This run uses the IHP SG13G2 PDK with a modified .lib file. The gates' delay, capacitance and power values were changed, so the results differ from those of the original IHP SG13G2. The other PDK files (.lef, .gds, wire RC) are unchanged.

==> config.mk <==
export PLATFORM = ihp-sg13g2
export DESIGN_NAME = video_frame_src
export DESIGN_NICKNAME = d
export VERILOG_FILES = /design/src/rtl/video_frame_src.sv
export SDC_FILE = /design/constraint.sdc
export NUM_CORES = 1
export LEC_CHECK = 0
export ABC_AREA = 1
export CAP_MARGIN = 20
export CORE_UTILIZATION = 55
export CTS_CLUSTER_SIZE = 7
export DETAILED_ROUTE_END_ITERATION = 8
export DONT_BUFFER_PORTS = 1
export GPL_TIMING_DRIVEN = 0
export HOLD_SLACK_MARGIN = 0.03
export LIB_FILES = /design/modified/sg13g2_stdcell_typ_1p20V_25C.lib
export PLACE_DENSITY_LB_ADDON = 0.12
export SYNTH_ARGS = -nofsm -noshare
export SYNTH_HDL_FRONTEND = slang
export SYNTH_SLANG_ARGS = --single-unit
==> constraint.sdc <==
create_clock -name clk -period 0.8 [get_ports clk]
set_input_delay 0.12 -clock clk [delete_from_list [all_inputs] [get_ports clk]]
set_output_delay 0.12 -clock clk [all_outputs]
set_load 0.005 [all_outputs]
==> src/rtl/video_frame_src.sv <==
// Raster coordinate source: walks hc/vc over the display area with an optional idle gap between frames.
// Optional frame_cnt output is built when `VIDEO_FRAME_SRC_FRAME_CNT_EN is defined.

`ifndef H_DISPLAY
`define H_DISPLAY 640
`endif
`ifndef V_DISPLAY
`define V_DISPLAY 480
`endif

package video_frame_src_pkg;
  localparam int unsigned HC_W    = 10;
  localparam int unsigned VC_W    = 10;
  localparam int unsigned COLOR_W = 8;

  typedef struct packed {
    logic [HC_W-1:0]    hc;
    logic [VC_W-1:0]    vc;
    logic               start;
    logic [COLOR_W-1:0] r;
    logic [COLOR_W-1:0] g;
    logic [COLOR_W-1:0] b;
  } vga_frame_t;
endpackage

module video_frame_src
  import video_frame_src_pkg::*;
#(
  parameter int unsigned FRAME_GAP = 0,
  parameter int unsigned H_DISPLAY = `H_DISPLAY,
  parameter int unsigned V_DISPLAY = `V_DISPLAY
) (
  input  logic       clk,
  input  logic       rst,
  input  logic       enable,
  input  logic       stall,
  output logic       sink_vld,
  output vga_frame_t sink_frame,
  output logic       frame_done,
  output logic       busy
`ifdef VIDEO_FRAME_SRC_FRAME_CNT_EN
  ,
  output logic [15:0] frame_cnt
`endif
);

  localparam int unsigned GAP_W = 8;
  localparam logic [HC_W-1:0]  HC_LAST  = HC_W'(H_DISPLAY - 1);
  localparam logic [VC_W-1:0]  VC_LAST  = VC_W'(V_DISPLAY - 1);
  localparam logic [GAP_W-1:0] GAP_LAST = GAP_W'(FRAME_GAP - 1);

  typedef enum logic [1:0] {
    IDLE,
    ACTIVE,
    GAP
  } state_t;

  state_t           state_q, state_d;
  logic [HC_W-1:0]  hc_q, hc_d;
  logic [VC_W-1:0]  vc_q, vc_d;
  logic [GAP_W-1:0] gap_q, gap_d;
  logic             vld_d;
  vga_frame_t       frame_d;
  logic             done_d;
  logic             busy_d;
  logic             emit;
  logic             hc_last;
  logic             px_last;
  logic             gap_last;

  assign hc_last  = (hc_q == HC_LAST);
  assign px_last  = hc_last && (vc_q == VC_LAST);
  assign gap_last = (gap_q == GAP_LAST);

  // State, counters and registered outputs; everything holds while stalled.
  always_ff @(posedge clk) begin
    if (rst) begin
      state_q    <= IDLE;
      hc_q       <= '0;
      vc_q       <= '0;
      gap_q      <= '0;
      sink_vld   <= 1'b0;
      sink_frame <= '0;
      frame_done <= 1'b0;
      busy       <= 1'b0;
    end else begin
      state_q    <= state_d;
      hc_q       <= hc_d;
      vc_q       <= vc_d;
      gap_q      <= gap_d;
      sink_vld   <= vld_d;
      sink_frame <= frame_d;
      frame_done <= done_d;
      busy       <= busy_d;
    end
  end

  // Next state and output values. IDLE with enable launches pixel (0,0) directly
  // so the first pixel lands one clock after enable is sampled.
  always_comb begin
    state_d = state_q;
    hc_d    = hc_q;
    vc_d    = vc_q;
    gap_d   = gap_q;
    vld_d   = sink_vld;
    frame_d = sink_frame;
    done_d  = frame_done;
    busy_d  = busy;
    emit    = 1'b0;

    if (!stall) begin
      vld_d   = 1'b0;
      frame_d = '0;
      done_d  = 1'b0;

      unique case (state_q)
        IDLE:   emit = enable;
        ACTIVE: emit = 1'b1;
        GAP: begin
          if (gap_last) begin
            gap_d   = '0;
            state_d = enable ? ACTIVE : IDLE;
          end else begin
            gap_d = GAP_W'(gap_q + 1'b1);
          end
        end
        default: state_d = IDLE;
      endcase

      if (emit) begin
        vld_d         = 1'b1;
        frame_d.hc    = hc_q;
        frame_d.vc    = vc_q;
        frame_d.start = (hc_q == '0) && (vc_q == '0);
        done_d        = px_last;

        if (hc_last) begin
          hc_d = '0;
          vc_d = (vc_q == VC_LAST) ? '0 : VC_W'(vc_q + 1'b1);
        end else begin
          hc_d = HC_W'(hc_q + 1'b1);
        end

        // Frame boundary is the only point where enable can stop generation.
        if (px_last) begin
          if (FRAME_GAP > 0) begin
            state_d = GAP;
          end else begin
            state_d = enable ? ACTIVE : IDLE;
          end
        end else begin
          state_d = ACTIVE;
        end
      end

      busy_d = (state_q != IDLE) || emit;
    end
  end

`ifdef VIDEO_FRAME_SRC_FRAME_CNT_EN
  // Completed-frame counter, advanced alongside each frame_done pulse.
  always_ff @(posedge clk) begin
    if (rst) begin
      frame_cnt <= '0;
    end else if (!stall && done_d) begin
      frame_cnt <= frame_cnt + 16'd1;
    end
  end
`endif

endmodule

==> ihp-sg13g2_excerpts/config.mk <==
# Excerpt of ihp-sg13g2/config.mk
# The design's config.mk overrides what is set with ?=.
export DONT_USE_CELLS += \
sg13g2_lgcp_1 \
sg13g2_sighold \
sg13g2_slgcp_1 \
sg13g2_dfrbp_2
export CORE_MARGIN ?= 17.5
export PLACE_DENSITY ?= 0.65
export MIN_ROUTING_LAYER    ?= Metal2
export MAX_ROUTING_LAYER    ?= Metal5
==> ihp-sg13g2_excerpts/tech.lef <==
# Excerpt of ihp-sg13g2/lef/sg13g2_tech.lef
LAYER Metal1
  TYPE ROUTING ;
  DIRECTION HORIZONTAL ;
  PITCH 0.42 ;
  WIDTH 0.16 ;
END Metal1
LAYER Metal2
  TYPE ROUTING ;
  DIRECTION VERTICAL ;
  PITCH 0.48 ;
  WIDTH 0.20 ;
END Metal2
LAYER Metal3
  TYPE ROUTING ;
  DIRECTION HORIZONTAL ;
  PITCH 0.42 ;
  WIDTH 0.20 ;
END Metal3
LAYER Metal4
  TYPE ROUTING ;
  DIRECTION VERTICAL ;
  PITCH 0.48 ;
  WIDTH 0.20 ;
END Metal4
LAYER Metal5
  TYPE ROUTING ;
  DIRECTION HORIZONTAL ;
  PITCH 0.42 ;
  WIDTH 0.20 ;
END Metal5
# Excerpt of ihp-sg13g2/lef/sg13g2_stdcell.lef
SITE CoreSite
  CLASS CORE ;
  SIZE 0.48 BY 3.78 ;
END CoreSite
==> ihp-sg13g2_excerpts/setRC.tcl <==
# Excerpt of ihp-sg13g2/setRC.tcl
# kohm/um and pF/um, for estimates until the routed wires are extracted.
set_layer_rc -layer Metal2 -resistance 2.53519E-03 -capacitance 1.69121E-04
set_layer_rc -layer Metal3 -resistance 1.54329E-03 -capacitance 1.82832E-04
set_layer_rc -layer Metal4 -resistance 6.31424E-04 -capacitance 1.66454E-04
set_layer_rc -layer Metal5 -resistance 6.84051E-04 -capacitance 8.57431E-05
set_wire_rc -signal -resistance 2.07259E-03 -capacitance 1.73072E-04
set_wire_rc -clock -resistance 2.48603E-03 -capacitance 1.44812E-04
==> ihp-sg13g2_excerpts/modified/cells.lib <==
/* Modified .lib (not the original IHP SG13G2 values) */
/* Excerpt of the modified library that the flow read. It holds, for a selection of cell families,
   the type with the most instances after synthesis of run 1. Some cells of the worst setup path
   after synthesis of run 1 are included. Delay tables are given for some arcs of that path, cut to
   the rows and columns near its slews and loads. The other tables are samples, cut to their first
   index points. Everything else is left out. */
/* /design/modified/sg13g2_stdcell_typ_1p20V_25C.lib (modified) */
library (sg13g2_stdcell_typ_1p20V_25C) {
  delay_model : table_lookup;
  capacitive_load_unit (1,pf);
  leakage_power_unit : "1pW";
  time_unit : "1ns";
  voltage_unit : "1V";
  nom_voltage : 1.2;
  power_lut_template (POWER_7x7ds1) {
    variable_1 : input_transition_time;
    variable_2 : total_output_net_capacitance;
  }
  lu_table_template (TIMING_DELAY_7x7ds1) {
    variable_1 : input_net_transition;
    variable_2 : total_output_net_capacitance;
  }
  power_lut_template (passive_POWER_7x1ds1) {
    variable_1 : input_transition_time;
  }
  cell (sg13g2_a21oi_1) {
    area : 9.072;
    cell_leakage_power : 200.335;
    pin (Y) {
      direction : "output";
      function : "!((A1*A2)+B1)";
      timing () {
        related_pin : "A1";
        timing_sense : negative_unate;
        timing_type : combinational;
        cell_rise (TIMING_DELAY_7x7ds1) {
          index_1 ("0.0186, 0.0966, 0.174");
          index_2 ("0.001, 0.0234, 0.039");
          values ( \
            "0.0300225, 0.11437, 0.171991", \
            "0.0464946, 0.135144, 0.193036", \
            "0.0555114, 0.152609, 0.211238" \
          );
        }
      }
      internal_power () {
        related_pin : "B1";
        rise_power (POWER_7x7ds1) {
          index_1 ("0.0186, 0.0966");
          index_2 ("0.001, 0.0234");
          values ( \
            "0.00238116, 0.00285625", \
            "0.00231805, 0.00259201" \
          );
        }
      }
    }
    pin (A1) {
      direction : "input";
      capacitance : 0.00244128;
      rise_capacitance : 0.0024186;
      fall_capacitance : 0.00246396;
    }
    pin (A2) {
      direction : "input";
      capacitance : 0.00247009;
      rise_capacitance : 0.00250761;
      fall_capacitance : 0.00243256;
    }
    pin (B1) {
      direction : "input";
      capacitance : 0.00233141;
      rise_capacitance : 0.00238853;
      fall_capacitance : 0.00227431;
    }
  }
  cell (sg13g2_buf_1) {
    area : 7.2576;
    cell_leakage_power : 122.452;
    pin (X) {
      direction : "output";
      function : "A";
    }
    pin (A) {
      direction : "input";
      capacitance : 0.00187861;
      rise_capacitance : 0.00190297;
      fall_capacitance : 0.00185426;
    }
  }
  cell (sg13g2_buf_4) {
    area : 14.5152;
    pin (X) {
      direction : "output";
      function : "A";
      timing () {
        related_pin : "A";
        timing_sense : positive_unate;
        timing_type : combinational;
        cell_fall (TIMING_DELAY_7x7ds1) {
          index_1 ("0.0186, 0.0966, 0.174");
          index_2 ("0.001, 0.0936");
          values ( \
            "0.0512046, 0.10385", \
            "0.081873, 0.135345", \
            "0.10211, 0.157293" \
          );
        }
      }
    }
    pin (A) {
      direction : "input";
      capacitance : 0.00307278;
      rise_capacitance : 0.00320314;
      fall_capacitance : 0.00294244;
    }
  }
  cell (sg13g2_dfrbpq_1) {
    area : 48.9888;
    cell_leakage_power : 633.04;
    pin (Q) {
      direction : "output";
      function : "IQ";
      timing () {
        related_pin : "CLK";
        timing_sense : non_unate;
        timing_type : rising_edge;
        cell_rise (TIMING_DELAY_7x7ds1) {
          index_1 ("0.0186, 0.0966, 0.174");
          index_2 ("0.001, 0.0234");
          values ( \
            "0.129739, 0.183891", \
            "0.160923, 0.215553", \
            "0.182228, 0.236757" \
          );
        }
      }
    }
    pin (CLK) {
      direction : "input";
      capacitance : 0.00240962;
      rise_capacitance : 0.00258333;
      fall_capacitance : 0.00220696;
      internal_power () {
        rise_power (passive_POWER_7x1ds1) {
          index_1 ("0.0186, 0.0966");
          values ( \
            "0.0151341, 0.0146049" \
          );
        }
      }
    }
    pin (D) {
      direction : "input";
      capacitance : 0.00123507;
      rise_capacitance : 0.00122629;
      fall_capacitance : 0.00124386;
    }
    pin (RESET_B) {
      direction : "input";
      capacitance : 0.00442539;
      rise_capacitance : 0.00443403;
      fall_capacitance : 0.00441819;
    }
    ff (IQ,IQN) {
      clear : "RESET_B'";
      clocked_on : "CLK";
      next_state : "D";
    }
  }
  cell (sg13g2_inv_1) {
    area : 5.4432;
    cell_leakage_power : 128.527;
    pin (Y) {
      direction : "output";
      function : "!(A)";
      timing () {
        related_pin : "A";
        timing_sense : negative_unate;
        timing_type : combinational;
        cell_fall (TIMING_DELAY_7x7ds1) {
          index_1 ("0.0186, 0.0966");
          index_2 ("0.001, 0.0234");
          values ( \
            "0.0141175, 0.0512252", \
            "0.0281758, 0.0836735" \
          );
        }
      }
    }
    pin (A) {
      direction : "input";
      capacitance : 0.00209324;
      rise_capacitance : 0.00213102;
      fall_capacitance : 0.00205547;
    }
  }
  cell (sg13g2_nand2_1) {
    area : 7.2576;
    cell_leakage_power : 95.8698;
    pin (Y) {
      direction : "output";
      function : "!(A*B)";
      timing () {
        related_pin : "A";
        timing_sense : negative_unate;
        timing_type : combinational;
        cell_rise (TIMING_DELAY_7x7ds1) {
          index_1 ("0.0186, 0.0966, 0.174");
          index_2 ("0.001, 0.0234");
          values ( \
            "0.0134036, 0.0512476", \
            "0.0257863, 0.0764127", \
            "0.0319658, 0.0963517" \
          );
        }
      }
      timing () {
        related_pin : "B";
        timing_sense : negative_unate;
        timing_type : combinational;
        cell_fall (TIMING_DELAY_7x7ds1) {
          index_1 ("0.0186, 0.0966, 0.174");
          index_2 ("0.001, 0.0234, 0.039");
          values ( \
            "0.0206859, 0.0756233, 0.113197", \
            "0.0352197, 0.0973854, 0.135422", \
            "0.043643, 0.115852, 0.155761" \
          );
        }
      }
      internal_power () {
        related_pin : "B";
        rise_power (POWER_7x7ds1) {
          index_1 ("0.0186, 0.0966, 0.174");
          index_2 ("0.001, 0.0234, 0.039");
          values ( \
            "0.00178388, 0.0019188, 0.00189623", \
            "0.00164437, 0.00179431, 0.00179907", \
            "0.00175076, 0.00173792, 0.00177185" \
          );
        }
      }
    }
    pin (A) {
      direction : "input";
      capacitance : 0.00210673;
      rise_capacitance : 0.00213718;
      fall_capacitance : 0.00207628;
    }
    pin (B) {
      direction : "input";
      capacitance : 0.00217403;
      rise_capacitance : 0.0022601;
      fall_capacitance : 0.00208795;
    }
  }
  cell (sg13g2_nand4_1) {
    area : 10.8864;
    pin (Y) {
      direction : "output";
      function : "!(A*B*C*D)";
      timing () {
        related_pin : "B";
        timing_sense : negative_unate;
        timing_type : combinational;
        cell_fall (TIMING_DELAY_7x7ds1) {
          index_1 ("0.0186, 0.0966, 0.174");
          index_2 ("0.001, 0.0234");
          values ( \
            "0.0420217, 0.147027", \
            "0.0572917, 0.165923", \
            "0.0681662, 0.183841" \
          );
        }
      }
    }
    pin (A) {
      direction : "input";
      capacitance : 0.00209585;
      rise_capacitance : 0.0021188;
      fall_capacitance : 0.00207289;
    }
    pin (B) {
      direction : "input";
      capacitance : 0.00219755;
      rise_capacitance : 0.0022681;
      fall_capacitance : 0.00212699;
    }
    pin (C) {
      direction : "input";
      capacitance : 0.00221122;
      rise_capacitance : 0.00229105;
      fall_capacitance : 0.0021314;
    }
    pin (D) {
      direction : "input";
      capacitance : 0.00218952;
      rise_capacitance : 0.00227853;
      fall_capacitance : 0.00210052;
    }
  }
  cell (sg13g2_nor2_1) {
    area : 7.2576;
    cell_leakage_power : 79.6066;
    pin (Y) {
      direction : "output";
      function : "!(A+B)";
    }
    pin (A) {
      direction : "input";
      capacitance : 0.0022501;
      rise_capacitance : 0.00222901;
      fall_capacitance : 0.00227119;
    }
    pin (B) {
      direction : "input";
      capacitance : 0.0021601;
      rise_capacitance : 0.00221465;
      fall_capacitance : 0.00210555;
    }
  }
  cell (sg13g2_nor2_2) {
    area : 10.8864;
    pin (Y) {
      direction : "output";
      function : "!(A+B)";
      timing () {
        related_pin : "A";
        timing_sense : negative_unate;
        timing_type : combinational;
        cell_rise (TIMING_DELAY_7x7ds1) {
          index_1 ("0.0186, 0.0966, 0.174");
          index_2 ("0.001, 0.0234");
          values ( \
            "0.0378188, 0.101955", \
            "0.060219, 0.131422", \
            "0.0716068, 0.154301" \
          );
        }
      }
    }
    pin (A) {
      direction : "input";
      capacitance : 0.00429446;
      rise_capacitance : 0.00426062;
      fall_capacitance : 0.00432829;
    }
    pin (B) {
      direction : "input";
      capacitance : 0.0041472;
      rise_capacitance : 0.00425583;
      fall_capacitance : 0.00403856;
    }
  }
  cell (sg13g2_o21ai_1) {
    area : 9.072;
    cell_leakage_power : 191.226;
    pin (Y) {
      direction : "output";
      function : "!((A1+A2)*B1)";
      timing () {
        related_pin : "A1";
        timing_sense : negative_unate;
        timing_type : combinational;
        cell_rise (TIMING_DELAY_7x7ds1) {
          index_1 ("0.0186, 0.0966, 0.174");
          index_2 ("0.001, 0.0234, 0.039");
          values ( \
            "0.0347576, 0.116286, 0.172112", \
            "0.0495811, 0.133137, 0.189109", \
            "0.0592197, 0.147558, 0.203735" \
          );
        }
      }
    }
    pin (A1) {
      direction : "input";
      capacitance : 0.00269724;
      rise_capacitance : 0.00277134;
      fall_capacitance : 0.00262314;
    }
    pin (A2) {
      direction : "input";
      capacitance : 0.00267248;
      rise_capacitance : 0.00282203;
      fall_capacitance : 0.00252293;
    }
    pin (B1) {
      direction : "input";
      capacitance : 0.0025677;
      rise_capacitance : 0.0026397;
      fall_capacitance : 0.00249571;
    }
  }
  cell (sg13g2_tiehi) {
    area : 7.2576;
    cell_leakage_power : 109.164;
    pin (L_HI) {
      direction : "output";
      function : "1";
    }
  }
  cell (sg13g2_xnor2_1) {
    area : 14.5152;
    cell_leakage_power : 253.197;
    pin (Y) {
      direction : "output";
      function : "!(A^B)";
      timing () {
        related_pin : "A";
        timing_sense : non_unate;
        timing_type : combinational;
        cell_rise (TIMING_DELAY_7x7ds1) {
          index_1 ("0.0186, 0.0966");
          index_2 ("0.001, 0.0234");
          values ( \
            "0.0359014, 0.123034", \
            "0.0540789, 0.144265" \
          );
        }
      }
    }
    pin (A) {
      direction : "input";
      capacitance : 0.00517205;
      rise_capacitance : 0.00520258;
      fall_capacitance : 0.00514151;
    }
    pin (B) {
      direction : "input";
      capacitance : 0.00468125;
      rise_capacitance : 0.00470084;
      fall_capacitance : 0.00466165;
    }
  }
}
The following results are with the modified .lib, not the original.
# [Yosys cells after proc, flatten, opt, wreduce, memory -nomap -nowiden]
# Index checks and enable logic that the tools add are counted.
[classes] n_eq_ne=7 add_sub_neg=3 n_mux=13 bitwise=1 n_reduce_logical=12
[op_table] op="$mux W21" count=1
[op_table] op="$add A10 B1 Y10 const B" count=2
[op_table] op="$logic_not A10 Y1" count=2
[op_table] op="$mux W10" count=2
[op_table] op="$eq A10 B10 Y1 const B" count=1
[op_table] op="$eq A10 B9 Y1 const B" count=1
[op_table] op="$add A8 B1 Y8 const B" count=1
[op_table] op="$eq A8 B8 Y1 const B" count=1
[op_table] op="$mux W8" count=1
[op_table] op="$reduce_and A3 Y1" count=2
[op_table] op="$mux W1" count=5
[op_table] op="$mux W2" count=2
[op_table] op="$pmux W2 S2" count=1
[op_table] op="$reduce_and A2 Y1" count=2
[op_table] op="$ne A3 B3 Y1 const B" count=1
[op_table] op="$eq A2 B1 Y1 const B" count=1
[op_table] op="$eq A2 B2 Y1 const B" count=1
[op_table] op="$logic_and A1 B1 Y1" count=2
[op_table] op="$logic_not A2 Y1" count=1
[op_table] op="$ne A2 B1 Y1 const B" count=1
[op_table] op="$pmux W1 S2" count=1
[op_table] op="$reduce_bool A2 Y1" count=1
[op_table] op="$reduce_or A2 Y1" count=1
[op_table] op="$logic_or A1 B1 Y1" count=1
[op_table] op="$not A1 Y1" count=1
[totals] out_inout_bits=48 register_bits=54 inputBits=4 wordCells=46

# [Logic depth before layout (Yosys ltp)]
# Gate-level depths: netlist of run 1.
[logic_depth] word_depth=5 mapped_depth=11

# [Worst setup path after synthesis of run 1]
# No wires, ideal clock.
[synth_path] path_type="reg2reg" from="register hc_q[1]" to="register vc_q[6]" period_less_slack_ns=0.574 setup_slack_ns=0.226 stages_incl_launch_ff=9 setup_ns=0.094 t_arrival_ns=0.480 n_path_buf=1 cell_sequence="dfrbpq_1 > nand2_1 > nor2_2 > nand4_1 > buf_4 > nand2_1 > nand2_1 > nand2_1 > inv_1"
[synth_via] elab_chain_len=2
[synth_rtl] element="start, declared" line="59" rtl="logic [HC_W-1:0] hc_q, hc_d;"
[synth_rtl] element="start signal, assigned" line="79" rtl="hc_q <= '0;"
[synth_rtl] element="start signal, assigned" line="88" rtl="hc_q <= hc_d;"
[synth_rtl] element="$eq A10 B10 Y1" line="71" rtl="assign hc_last = (hc_q == HC_LAST);"
[synth_rtl] element="$reduce_and A3 Y1 (no source line)"
[synth_rtl] element="end signal, assigned" line="89" rtl="vc_q <= vc_d;"
[synth_rtl] element="end, declared" line="60" rtl="logic [VC_W-1:0] vc_q, vc_d;"
# Every way passes these cells.
# A chain may end at the register's enable or synchronous reset.

# [Worst setup path in the final report of run 1]
[layout_path] from="register state_q[0]" to="register sink_frame[24] in the netlist's numbering"
[layout_via] elab_chain_len=4 elab_cells_between_ends=5
[layout_rtl] element="start, declared" line="58" rtl="state_t state_q, state_d;"
[layout_rtl] element="start signal, assigned" line="87" rtl="state_q <= state_d;"
[layout_rtl] element="$eq A2 B1 Y1 or $logic_not A2 Y1 (tied branches)" line="116" rtl="unique case (state_q)"
[layout_rtl] element="$pmux W1 S2 (*)" line="116"
[layout_rtl] element="$mux W1 (*)" line="111" rtl="if (!stall) begin"
[layout_rtl] element="$mux W21 (*)" line="130" rtl="if (emit) begin"
[layout_rtl] element="end signal, assigned" line="92" rtl="sink_frame <= frame_d;"
[layout_rtl] element="end, declared" line="38" rtl="output vga_frame_t sink_frame,"
# Every way passes the cells marked *; elsewhere a longest branch is shown, timed or not. The select of a mux whose other input is x is not followed.

# [The excerpt's cells in the synthesized netlist of run 1]
[synth_cells_by_type] cell_type="nand2_1" count=83 total_area_um2=602.4
[synth_cells_by_type] cell_type="dfrbpq_1" count=44 total_area_um2=2155.5
[synth_cells_by_type] cell_type="inv_1" count=38 total_area_um2=206.8
[synth_cells_by_type] cell_type="a21oi_1" count=35 total_area_um2=317.5
[synth_cells_by_type] cell_type="buf_1" count=32 total_area_um2=232.2
[synth_cells_by_type] cell_type="nand4_1" count=10 total_area_um2=108.9
[synth_cells_by_type] cell_type="o21ai_1" count=6 total_area_um2=54.4
[synth_cells_by_type] cell_type="xnor2_1" count=5 total_area_um2=72.6
[synth_cells_by_type] cell_type="nor2_1" count=4 total_area_um2=29.0
[synth_cells_by_type] cell_type="nor2_2" count=3 total_area_um2=32.7
[synth_cells_by_type] cell_type="buf_4" count=1 total_area_um2=14.5
[synth_cells_by_type] cell_type="tiehi" count=1 total_area_um2=7.3
[synth_cells_by_type] cell_type="types not in the excerpt (12)" count=43 total_area_um2=448.2
[synth_cells_by_type] cell_type="all cells" count=305 total_area_um2=4282.0

# [Worst setup path after synthesis of run 1, arc by arc]
# No wires, ideal clock.
[synth_launch] path_type="reg2reg" launch_clock_arrival_ns=0.0000
[synth_path_arcs] cell_type="dfrbpq_1" arc="CLK->Q" edge_in_out="rise->rise" in_slew_ns=0.0000 output_load_pF=0.0066 cell_delay_ns=0.1359 out_arrival_ns=0.1359
[synth_path_arcs] cell_type="nand2_1" arc="B->Y" edge_in_out="rise->fall" in_slew_ns=0.0322 output_load_pF=0.0086 cell_delay_ns=0.0424 out_arrival_ns=0.1783
[synth_path_arcs] cell_type="nor2_2" arc="A->Y" edge_in_out="fall->rise" in_slew_ns=0.0368 output_load_pF=0.0108 cell_delay_ns=0.0717 out_arrival_ns=0.2501
[synth_path_arcs] cell_type="nand4_1" arc="B->Y" edge_in_out="rise->fall" in_slew_ns=0.0611 output_load_pF=0.0070 cell_delay_ns=0.0791 out_arrival_ns=0.3291
[synth_path_arcs] cell_type="buf_4" arc="A->X" edge_in_out="fall->fall" in_slew_ns=0.0689 output_load_pF=0.0208 cell_delay_ns=0.0823 out_arrival_ns=0.4115
[synth_path_arcs] cell_type="nand2_1" arc="A->Y" edge_in_out="fall->rise" in_slew_ns=0.0265 output_load_pF=0.0023 cell_delay_ns=0.0169 out_arrival_ns=0.4283
[synth_path_arcs] cell_type="nand2_1" arc="B->Y" edge_in_out="rise->fall" in_slew_ns=0.0168 output_load_pF=0.0021 cell_delay_ns=0.0230 out_arrival_ns=0.4513
[synth_path_arcs] cell_type="nand2_1" arc="A->Y" edge_in_out="fall->rise" in_slew_ns=0.0145 output_load_pF=0.0021 cell_delay_ns=0.0146 out_arrival_ns=0.4659
[synth_path_arcs] cell_type="inv_1" arc="A->Y" edge_in_out="rise->fall" in_slew_ns=0.0182 output_load_pF=0.0012 cell_delay_ns=0.0144 out_arrival_ns=0.4804
[synth_path_end] t_arrival_ns=0.4804 required_ns=0.7059 setup_slack_ns=0.2255

The following results are with the modified .lib, not the original.
==> results of run 1 <==
## sequential cells by signal, summed over array words and instances, names as in the netlist
signal      cells
hc_q           10
state_q         1
vc_q           10
busy            1
sink_frame     21
frame_done      1
## layer usage
| layer | track usage (%) | wire length [um] | vias to the layer above |
|---|---|---|---|
| Metal3 | 12.07 | 3594 | 42 |
| Metal2 | 16.84 | 3783 | 832 |
| Metal4 | 0 | 173 | 0 |
| Metal5 | 0 | 0 | - |
| Metal1 | - | - | 1090 |
## worst max-delay path, stage by stage, from the launching register on
cell and delay, ps:
dfrbpq_1 150, inv_1 20, nand2_1 20, nand2_2 50
inv_4 20, buf_8 50, buf_4 80, buf_8 60
buf_8 60, nand4_1 80, a21oi_1 50
## where the power goes
group,internal [mW],total [mW],switching [mW]
registers,4.11,4.12,0.00787
logic,0.0987,0.219,0.121
clock network,0.676,1.12,0.445
## through the flow
step	cell area, um^2	worst slack, ps	instances	hold slack [ps]
final	5066	55.84	399	74.59
after global routing	5066	-2.383	399	63.22
after CTS	5024	10.20	395	67.27
after detailed placement	4841	-123.2	382	216.3
after global placement	4761	137.2	371	214.3
after floorplan	4761	225.5	371	206.3
## timing repair
item / CTS / global route
resized for setup: 5 / 3
setup buffers: 0 / 4
endpoints found under the setup margin: 16 / 17
hold buffers: 0 / 0
pin swaps: 1 / 2
endpoints found under the hold margin: 0 / 0
## kinds of logic after synthesis
kind of cell | synth area share [%]
other | 0.3390
DFF | 50.34
and+or+nand+nor | 25.17
buffers and inverters | 13.47
xor gates and xnor gates | 1.695
AOI/OAI and AO/OA | 8.983
## cell type report
type	count	area, um^2	share of cell area (%)
sequential	44	2156	42.55
inverter	43	250.4	4.943
buffer	37	326.6	6.447
timing repair buffer	15	137.9	2.722
clock buffer	13	166.9	3.295
tie	68	493.5	9.742
multi-input combinational	179	1535	30.30
## placed cells by master (no fill, tap or decap)
cell / netlist / final
a21o_1: 1 / 1
a21oi_1: 35 / 35
buf_1: 32 / 42
buf_2: 1 / 8
buf_4: 1 / 11
buf_8: 3 / 4
dfrbpq_1: 44 / 44
inv_1: 38 / 38
inv_2: 3 / 3
inv_4: 2 / 2
nand2_1: 83 / 83
nand2_2: 3 / 3
nand2b_1: 2 / 2
nand3_1: 23 / 23
nand3b_1: 2 / 2
nand4_1: 10 / 10
nor2_1: 4 / 4
nor2_2: 3 / 3
nor3_1: 1 / 1
nor4_1: 1 / 1
o21ai_1: 6 / 6
tiehi: 1 / 44
tielo: 1 / 24
xnor2_1: 5 / 5
## worst min-delay path by stage
stage	end	from	depth (start not counted)	slack, ps
after floorplan	sink_frame[36]	hc_q[1]	2	210
after global placement	sink_frame[38]	hc_q[3]	2	210
after detailed placement	sink_frame[38]	hc_q[3]	2	220
after CTS	sink_frame[26]	stall	3	70
after global routing	sink_frame[34]	stall	3	60
final	sink_frame[26]	stall	3	70
## synthesized netlist by cell type, types with 4 or more instances
library cell,n
o21ai_1,6
nand4_1,10
nand2_1,83
dfrbpq_1,44
xnor2_1,5
buf_1,32
inv_1,38
nand3_1,23
a21oi_1,35
nor2_1,4
==> results.txt, run 1 <==
The maximum clock skew at final layout is 7.112 ps. The depth of the most critical reg-to-reg path is 10. The final weighted congestion of routability-driven global placement is 0.5042. The worst register-to-register path begins at state_q[0]. Yosys attributes the largest share of cell area to dfrbpq_1, nand2_1, a21oi_1. The net count of the finished layout is 401. The max-fanout violation count is 0.

The critical path start-end classification is flop to flop. The area share of the leading cell type in the synthesized netlist came out at 50.34%. The combined global-route utilization of all metal layers came out at 7.086%. The headroom to the max-slew limit came out at 91.88%. The clock transition at the registers of the reported paths is 40 ps. The final critical path takes up 93.02% of the cycle.

The via count of the first global-routing pass is 2023. The synthesized netlist contains 24 unique library cells. The share of the core filled with cells in the final layout came out at 69.35%. The setup check on the worst reg-to-reg path leaves a slack of 60 ps. The category of the worst setup path launch point is a flop.

The shortest clock period the worst path allows after layout came out at 744.2 ps. Counting every sink on the clock net gives 44. In the synthesized netlist the dominant register cell turns out to be dfrbpq_1. The worst supply voltage drop on vdd came out at 12.82 mV. For the worst-skew pair, the clock arrives at the later sink with an insertion delay of 180 ps. The largest total area in the synthesized netlist belongs to dfrbpq_1. The initial core utilization is 58.62%. The run finished with clean final reports. The maximum clock rate came out at 1.344 GHz. The average instance in the mapped netlist occupies 14.04 um^2. The TritonCTS clock tree is done.

In this run the remaining antenna-violating nets after routing total 0. The maximum count of clock buffers along a single path came out at 2. In the synthesized netlist, the number of instances is 305. The detailed-route wire length is 7552 um. The die covers 15190 um^2. The number of antenna repair diodes came out at 0.

For this design the ratio of total power to cell area is 1077 nW/um^2. The layout overhead on the synthesized area came out at 18.30%. The routed length per placed instance is 18.93 um. The final hold violation count is 0.

The transition time of the tightest slew-check pin is 203.6 ps. The number of warning messages in the yosys log is 1. The leakage power total came out at 266.5 nW. The max capacitance violation total came out at 0. The wire length of the first global-routing pass came out at 12330 um. The die is 123.2 um wide.

After synthesis the cells add up to 4282 um^2. The cell at the root of the clock tree is buf_4. In this run the core area contains 22 standard-cell rows. The number of remaining DRC errors is 0. Summed over all layers, the global routing overflow is 0. The initial antenna violation count is 0. The post-route netlist has 8.521% of its cells at a drive strength greater than 1.

The count of buffers added on input and output ports is 0. The number of vias per cell is 4.922. The capturing instance or port of the critical path is sink_frame[24]. The peak fanout along the critical path came out at 8. The starting DRC count in detailed routing came out at 96. The largest net degree at the start of global routing came out at 9.

Measured along the y axis, the die boundary spans 123.2 um. The total setup violations reported at the end of the flow came out at 0. The most critical setup path has its startpoint at state_q[0]. The clock buffer count from CTS came out at 9. The total number of H-tree levels came out at 3.

The data required time at the worst endpoint is 880 ps. The final setup TNS is 0 ps. The data arrival time at the worst-slack endpoint is 820 ps. The detailed-routing iteration count for the pre-antenna-repair pass came out at 4. The nature of the critical path endpoint is a flop.

The number of pins with negative max-slew slack in the final report is 0. After synthesis, flip-flops and latches occupy 50.34% of the total area. In this run the count of I/O pins placed on the die edge is 52. The count of filler cells inserted in the layout came out at 370.

The number of register bits inferred by synthesis is 44. The total via count after detailed routing came out at 1964. The min-delay analysis places its worst path in the category input pin to flop.

The sum of internal, switching and leakage power came out at 5.458 mW. Detailed placement finished with a half-perimeter wire length of 6001 um. The number of well taps is 0. The total area inside the core boundary comes to 7305 um^2. In this run the critical register-to-register path is captured at sink_frame[24].
(Power assumes the default switching activity.)
==> run 2, diff against run 1 <==
--- a/config.mk
+++ b/config.mk
@@ -5,7 +5,7 @@
 export SDC_FILE = /design/constraint.sdc
 export NUM_CORES = 1
 export LEC_CHECK = 0
-export ABC_AREA = 1
+export ABC_AREA = 0
 export CAP_MARGIN = 20
 export CORE_UTILIZATION = 55
 export CTS_CLUSTER_SIZE = 7
@@ -15,6 +15,7 @@
 export HOLD_SLACK_MARGIN = 0.03
 export LIB_FILES = /design/modified/sg13g2_stdcell_typ_1p20V_25C.lib
 export PLACE_DENSITY_LB_ADDON = 0.12
+export RECOVER_POWER = 25
 export SYNTH_ARGS = -nofsm -noshare
 export SYNTH_HDL_FRONTEND = slang
 export SYNTH_SLANG_ARGS = --single-unit
The following results are with the modified .lib, not the original.
==> results.txt, run 2 <==
The final hold violation count is 0. The total number of H-tree levels came out at 3. After detailed placement, the total cell area comes to 4438 um^2. The library cells used most frequently in the layout, excluding fill and tap cells, are buf_1, tiehi, dfrbpq_1, nor2_1, tielo. The clock buffer count from CTS came out at 9. The number of warning messages in the yosys log came out at 1. The number of instances in the placed design came out at 300. In the post-synthesis netlist, the biggest area contributors are dfrbpq_1, nor2_1, buf_1. The total non-filler cell area in the finished layout came out at 4897 um^2.

The unique cell type count in the Yosys netlist is 30. The dominant synthesized flop cell is dfrbpq_1. The category of the worst setup path launch point is a flop. The area growth from synthesis to layout is 26.24%. The transition time of the tightest slew-check pin is 156.9 ps.

The final cell count without fillers came out at 333. The starting DRC count in detailed routing is 91. The maximum count of clock buffers along a single path is 2. The max capacitance violation total is 0. The max-fanout violation count came out at 0. The maximum clock rate came out at 1.260 GHz. The die outline area is 14160 um^2.

The worst hold-check path type is input pin to flop. The clock transition at the registers of the reported paths came out at 30 ps. The TritonCTS clock tree is done. The die is 119.0 um tall. After detailed routing, the average wire length per cell comes to 22.05 um. The combinational fraction of design power came out at 4.1%. The final setup TNS came out at 0 ps. The detailed-route wire length is 7343 um. The worst supply voltage drop on vdd is 10.30 mV. The sequential cell fraction of total power came out at 75.8%. The area share of the leading cell type in the synthesized netlist came out at 55.58%.

In this run the clock root is driven by a buf_4. The post-synthesis instance area came out at 3879 um^2. The wire length of the first global-routing pass is 11320 um. In the routed layout, each cell is associated on average with a via count of 4.898. The repair_antennas step left the layout with diodes totalling 0. After floorplanning, the core was sized to cover 6630 um^2. The number of pins with negative max-slew slack in the final report came to 0. The number of buffers inserted by port buffering came out at 0.

The share of post-route cells with drive strength above 1 came out at 16.52%. The data arrival time at the worst-slack endpoint is 870 ps. The final weighted congestion of routability-driven global placement came out at 0.4710. The run finished with clean final reports.

The maximum clock skew at final layout is 2.835 ps. The worst pin sits at a relative slew slack of 93.74%. The largest net degree at the start of global routing is 9. The initial core utilization is 58.51%.

The part of the total power dissipated in the clock network is 20.1%. The routed layout has 1631 vias. Setup repair after global routing could not meet its margin everywhere.

The internal power came out at 4.896 mW. The filler cells instantiated in the layout total 310. The insertion delay of the later-clocked pin in the worst-skew pair is 170 ps.

More flip-flops sit in one register than any other, and that register is sink_frame. The share of the clock period used by the worst path is 99.20%. The total setup violations reported at the end of the flow came out at 0.

The number of flip-flops in the largest register came out at 21. The largest registers in the layout are sink_frame (21), hc_q (10), vc_q (10). By count the netlist is led by dfrbpq_1, nor2_1, buf_1, a22oi_1, xor2_1. The peak fanout along the critical path came out at 3. The leakage power total came out at 209.8 nW. For this design the total switching power over the nets is 548.0 uW. dfrbpq_1 is the most common cell in the netlist. The via count of the first global-routing pass is 1670.

After detailed routing, the number of remaining DRC violations is 0. The clock sink count came out at 44. dfrbpq_1 takes more of the synthesized area than any other cell. The library cell used most frequently in the layout, excluding fill and tap cells, is buf_1.

In this run switching power makes up 10.07% of total power. The initial antenna violation count came out at 0. The shortest clock period the worst path allows after layout is 793.6 ps.

After legalization and detailed placement, the total HPWL measured 5680 um. The combined global-route utilization of all metal layers came out at 7.467%. The critical path start-end classification is flop to flop. Row generation in the floorplan step produced 21 rows. The average instance area after synthesis came out at 17.40 um^2. Sequential elements use 55.58% of the synthesized area.

The nature of the critical path endpoint is a flop. The number of top-level design ports is 52. The number of well taps is 0. STA puts the critical path data required time at 870 ps. The number of register bits inferred by synthesis came out at 44. The cell count after synthesis came out at 223. The net count of the finished layout is 335.

The power density of the placed cells is 1112 nW/um^2. After global routing the overflow that remains totals 0. The detailed-routing iteration count for the pre-antenna-repair pass is 4. In this run the horizontal extent of the chip is 119.0 um.

The detail route stage leaves a number of antenna-violating nets equal to 0.
run 2: changes by cell type in the layout (fill, tap and decap cells not counted), sizes merged, moves of 16 or more:
cell | previous run | this run
nand2 | 86 | 12
inv | 43 | 1
nor2 | 7 | 44
a21oi | 35 | 5
a22oi | 0 | 19
nand3 | 23 | 6
buf | 65 | 81
run 2: critical path, cell delays in order (launching register included):
cell and delay [ps]:
dfrbpq_2 160, buf_1 50, buf_1 50, buf_1 60, buf_1 50, nor4_1 170, nand4_1 100, a21oi_1 50
run 2: logic make-up after synthesis:
logic type | count (synthesis) | share of synthesized area [%]
other cells | 2 | 0.3743
simple gates | 93 | 21.85
flops | 44 | 55.58
buf+inv | 39 | 8.046
xor+xnor | 18 | 6.737
compound gates | 27 | 7.420
run 2: metal layers:
| metal | wire, um | part of all wire [%] | up-vias | global-route usage [%] |
|---|---|---|---|---|
| Metal1 | - | - | 925 | - |
| Metal2 | 4267 | 58 | 674 | 20.45 |
| Metal3 | 2906 | 40 | 32 | 10.65 |
| Metal4 | 170 | 2.3 | 0 | 0 |
| Metal5 | 0 | 0 | - | 0 |
run 2: worst paths after layout:
| check | start | end | slack, ps | cells past startpoint |
|---|---|---|---|---|
| setup / recovery | hc_q[9] | sink_frame[24] | 6 | 7 |
| hold / removal | stall | sink_frame[34] | 120 | 3 |
| setup reg to reg | hc_q[9] | sink_frame[24] | 6 | 7 |
| hold reg to reg | frame_done | frame_done | 230 | 2 |
run 2: power by group through the flow:
stage	registers (mW)	logic, mW	clock network (mW)
after floorplan	4.16	0.129	0
after global placement	4.17	0.153	0
after detailed placement	4.17	0.173	0
after CTS	4.13	0.195	1.12
after global routing	4.12	0.254	1.21
final	4.13	0.226	1.09
run 2: what timing repair did:
action                                  4_1_cts  5_1_grt
endpoints found under the hold margin         0        1
endpoints found under the setup margin       36       30
cloned                                        0        0
hold buffers                                  0        1
resized for setup                            21       17
pin swaps                                     5        9
setup buffers                                15        6
run 2: layout make-up:
cell class                      instances  area, um^2  area share [%]
Sequential cell                        44        2168           44.28
Multi-Input combinational cell        138        1448           29.57
Tie cell                               68       493.5           10.08
Timing Repair Buffer                   32       319.3           6.521
Buffer                                 37       293.9           6.002
Clock buffer                           13       166.9           3.409
Inverter                                1       7.258          0.1482
run 2: through the flow:
stage	power [mW]	utilization [%]	hold WS [ps]	setup WS (ps)
2_1_floorplan	4.291	-	209.0	17.68
3_3_place_gp	4.320	65.74	213.8	-70.72
3_5_place_dp	4.340	66.94	223.1	-228.9
4_1_cts	5.441	71.92	32.95	-9.616
5_1_grt	5.584	73.86	119.9	-34.89
6_report	5.444	73.86	121.8	6.431
==> run 3, diff against run 2 <==
--- a/config.mk
+++ b/config.mk
@@ -7,13 +7,16 @@
 export LEC_CHECK = 0
 export ABC_AREA = 0
 export CAP_MARGIN = 20
-export CORE_UTILIZATION = 55
+export CELL_PAD_IN_SITES_DETAIL_PLACEMENT = 1
+export CELL_PAD_IN_SITES_GLOBAL_PLACEMENT = 2
+export CORE_UTILIZATION = 40
 export CTS_CLUSTER_SIZE = 7
 export DETAILED_ROUTE_END_ITERATION = 8
 export DONT_BUFFER_PORTS = 1
 export GPL_TIMING_DRIVEN = 0
 export HOLD_SLACK_MARGIN = 0.03
 export LIB_FILES = /design/modified/sg13g2_stdcell_typ_1p20V_25C.lib
+export MAX_ROUTING_LAYER = Metal4
 export PLACE_DENSITY_LB_ADDON = 0.12
 export RECOVER_POWER = 25
 export SYNTH_ARGS = -nofsm -noshare
The following results are with the modified .lib, not the original.
==> results.txt, run 3 (synthesis gave the netlist of run 2 again) <==
The run finished, with violations left. The checks that failed: negative setup slack. Walking the worst path, the cells encountered are and4_1 -> and4_1 -> buf_8 -> buf_1 -> nand3_1 -> xor2_1 -> nor2_1. The detailed-route wire length came out at 8209 um. The largest registers in the layout are sink_frame (21), hc_q (10), vc_q (10). The number of remaining DRC errors came out at 0. The number of buffers and inverters on the critical path is 2. After floorplanning, the core was divided into 25 placement rows.

The total setup violations reported at the end of the flow came out at 1. The critical path start-end classification is flop to flop. The clock buffer count from CTS is 9. The number of logic stages on the critical path including buffering came out at 7. The placement-stage cell area came out at 4438 um^2.

CTS built an H-tree with a depth of 3. Global routing consumed, on the Metal3 layer, 9.984% of the routing resources. The data required time at the worst endpoint came out at 880 ps.

The core region is 9253 um^2. The combined global-route utilization of all metal layers is 9.179%. The initial core utilization is 41.92%. The peak fanout along the critical path came out at 7. The beginning of the worst register-to-register path is hc_q[1]. The flow inserted 0 tap cells. The worst setup path is launched from a flop.

The number of pins with negative max-slew slack in the final report is 0. The die covers 17820 um^2. The transition time of the tightest slew-check pin is 182.8 ps.

The largest net degree at the start of global routing came out at 9. The detailed-routing iteration count for the pre-antenna-repair pass is 4. Global routing consumed, on the Metal2 layer, 17.29% of the routing resources. The global routing stage identified its most utilized layer as Metal2. The smallest clock period supported by the final layout is computed as 810.1 ps.

The largest register by flop count is sink_frame. The power density of the placed cells is 1119 nW/um^2. The die is 133.5 um wide. The internal power came out at 4.904 mW. Leaving out fill and tap cells, the most frequent cell in the layout is buf_1.

The number of top-level design ports is 52. The tree is rooted in a buf_4. The maximum clock rate came out at 1.234 GHz. The insertion delay of the later-clocked pin in the worst-skew pair came out at 180 ps.

The register with the most flip-flops in the layout has 21 of them. The sequential cell fraction of total power is 75.2%. The post-route worst setup slack is -10.05 ps.

The via count of the first global-routing pass is 1800. The routed length per placed instance is 24.80 um. Combinational cells account for 4.3% of the total power. Summed over all nets, the switching power comes to 585.2 uW. The depth of the most critical reg-to-reg path is 7. TritonCTS built the clock tree. The repair_antennas step left the layout with diodes totalling 0. The data arrival time at the worst-slack endpoint came out at 890 ps.

The final weighted congestion of routability-driven global placement came out at 0.5766. The category of cells accounting for the largest share of critical-path delay is simple AND/OR/NAND/NOR gates. After clock tree synthesis, the clock-pin slew on the worst setup and hold paths is 30 ps.

The share of post-route cells with drive strength above 1 is 16.31%. Setup slack on the worst reg-to-reg path comes out at -10 ps. The library cells used most frequently in the layout, excluding fill and tap cells, are buf_1, tiehi, dfrbpq_1, nor2_1, tielo. The maximum single-stage delay on the critical path came out at 160 ps. The most numerous cell type found on the critical path is and4_1. The initial antenna violation count is 0. The total non-filler cell area in the finished layout came out at 4906 um^2. Measured along the y axis, the die boundary spans 133.5 um. The max capacitance violation total came out at 0. The clock sink count came out at 44.

The overflow left after global routing is 0. The net switching fraction of the power came out at 10.66%. Among all stages on the critical path, the largest delay is contributed by dfrbpq_2.

The maximum clock skew at final layout is 6.189 ps. The wire length of the first global-routing pass is 12590 um. The worst setup path is captured at a flop. The worst path uses 101.3% of the clock period. The final hold violation count came out at 0.

The worst-case IR drop observed on VDD is 5.936 mV. Setup repair after global routing could not meet its margin everywhere. The worst hold path begins at stall. The Metal4 routing resource usage after global routing is 0%. OpenSTA, run right after detailed placement, puts the worst setup slack at -244.8 ps. In this run the remaining antenna-violating nets after routing total 0. The count of filler cells inserted in the layout is 641. The max-fanout violation count came out at 0.

The number of nets in the final layout is 333. In this run the deepest clock path goes through 2 buffers. The leakage power total is 451.2 nW. The part of the total power dissipated in the clock network is 20.5%. The layout overhead on the synthesized area came out at 26.47%. The most critical setup path has its endpoint at vc_q[1].

The reg-to-reg critical path endpoint is vc_q[1]. The number of buffers inserted by port buffering is 0. The total via count after detailed routing is 1656. The placed wire-length estimate is 6134 um. Tracing the worst setup path back leads to its startpoint at hc_q[1]. The starting DRC count in detailed routing came out at 53. The tightest min-delay check is of the input pin to flop type. Measured against its own limit, the worst slew margin works out to 92.71%.

The number of vias per cell came out at 5.003.
==> run 3: cell count changes in the layout (fill, tap and decap cells not counted), sizes merged <==
cell / before / now
buf: 81 / 79
==> run 3: worst reg2reg max path: cells and delay by family, from the launching register on <==
kind | cells | stage delay, ps
simple gates | 4 | 360
flops | 1 | 160
buf+inv | 2 | 130
xor+xnor | 1 | 60
==> run 3: what timing repair did <==
action / CTS / global route
resized for setup: 20 / 18
hold buffers: 1 / 0
setup buffers: 14 / 5
endpoints found under the hold margin: 1 / 0
setup endpoints to repair: 38 / 31
pin swaps: 8 / 12
==> run 3: metal layers <==
metal   part of all wire [%]  wire length (um)  vias up
Metal5                     0                 0        -
Metal3                    42              3453        3
Metal1                     -                 -      926
Metal2                    58              4735      727
Metal4                  0.24                20        0
==> run 3: worst min-delay path by stage <==
stage / end / cells past startpoint
2_1_floorplan: frame_done / 2
3_3_place_gp: state_q[0] / 2
3_5_place_dp: state_q[0] / 2
4_1_cts: sink_frame[25] / 3
5_1_grt: sink_frame[25] / 3
6_report: sink_frame[25] / 3
==> run 3: area by class of cell <==
cell class	count	area (um^2)	share of cell area [%]
sequential	44	2170	44.23
clock buffer	13	166.9	3.402
inverter	1	5.443	0.1109
tie	68	493.5	10.06
multi-input combinational	138	1455	29.66
timing repair buffer	31	321.1	6.546
buffer	36	293.9	5.991
==> run 3: power groups by stage <==
stage          logic (mW)  registers (mW)  clock network [mW]
2_1_floorplan       0.129            4.16                   0
3_5_place_dp        0.177            4.17                   0
6_report            0.235            4.13                1.13
4_1_cts             0.206            4.12                1.16
3_3_place_gp        0.160            4.17                   0
5_1_grt             0.267            4.12                1.26
==> run 3: per-stage QoR <==
| step | std cells | util [%] | TNS, ps | hold slack [ps] | total power [mW] |
|---|---|---|---|---|---|
| floorplan | 289 | - | 0 | 209.0 | 4.291 |
| global placement | 289 | 47.10 | -951.1 | 214.6 | 4.327 |
| detailed placement | 300 | 47.96 | -6087 | 217.9 | 4.344 |
| CTS | 327 | 51.63 | -21.46 | 101.5 | 5.491 |
| global route | 331 | 53.02 | -498.5 | 100.9 | 5.651 |
| finish | 331 | 53.02 | -10.05 | 111.3 | 5.489 |
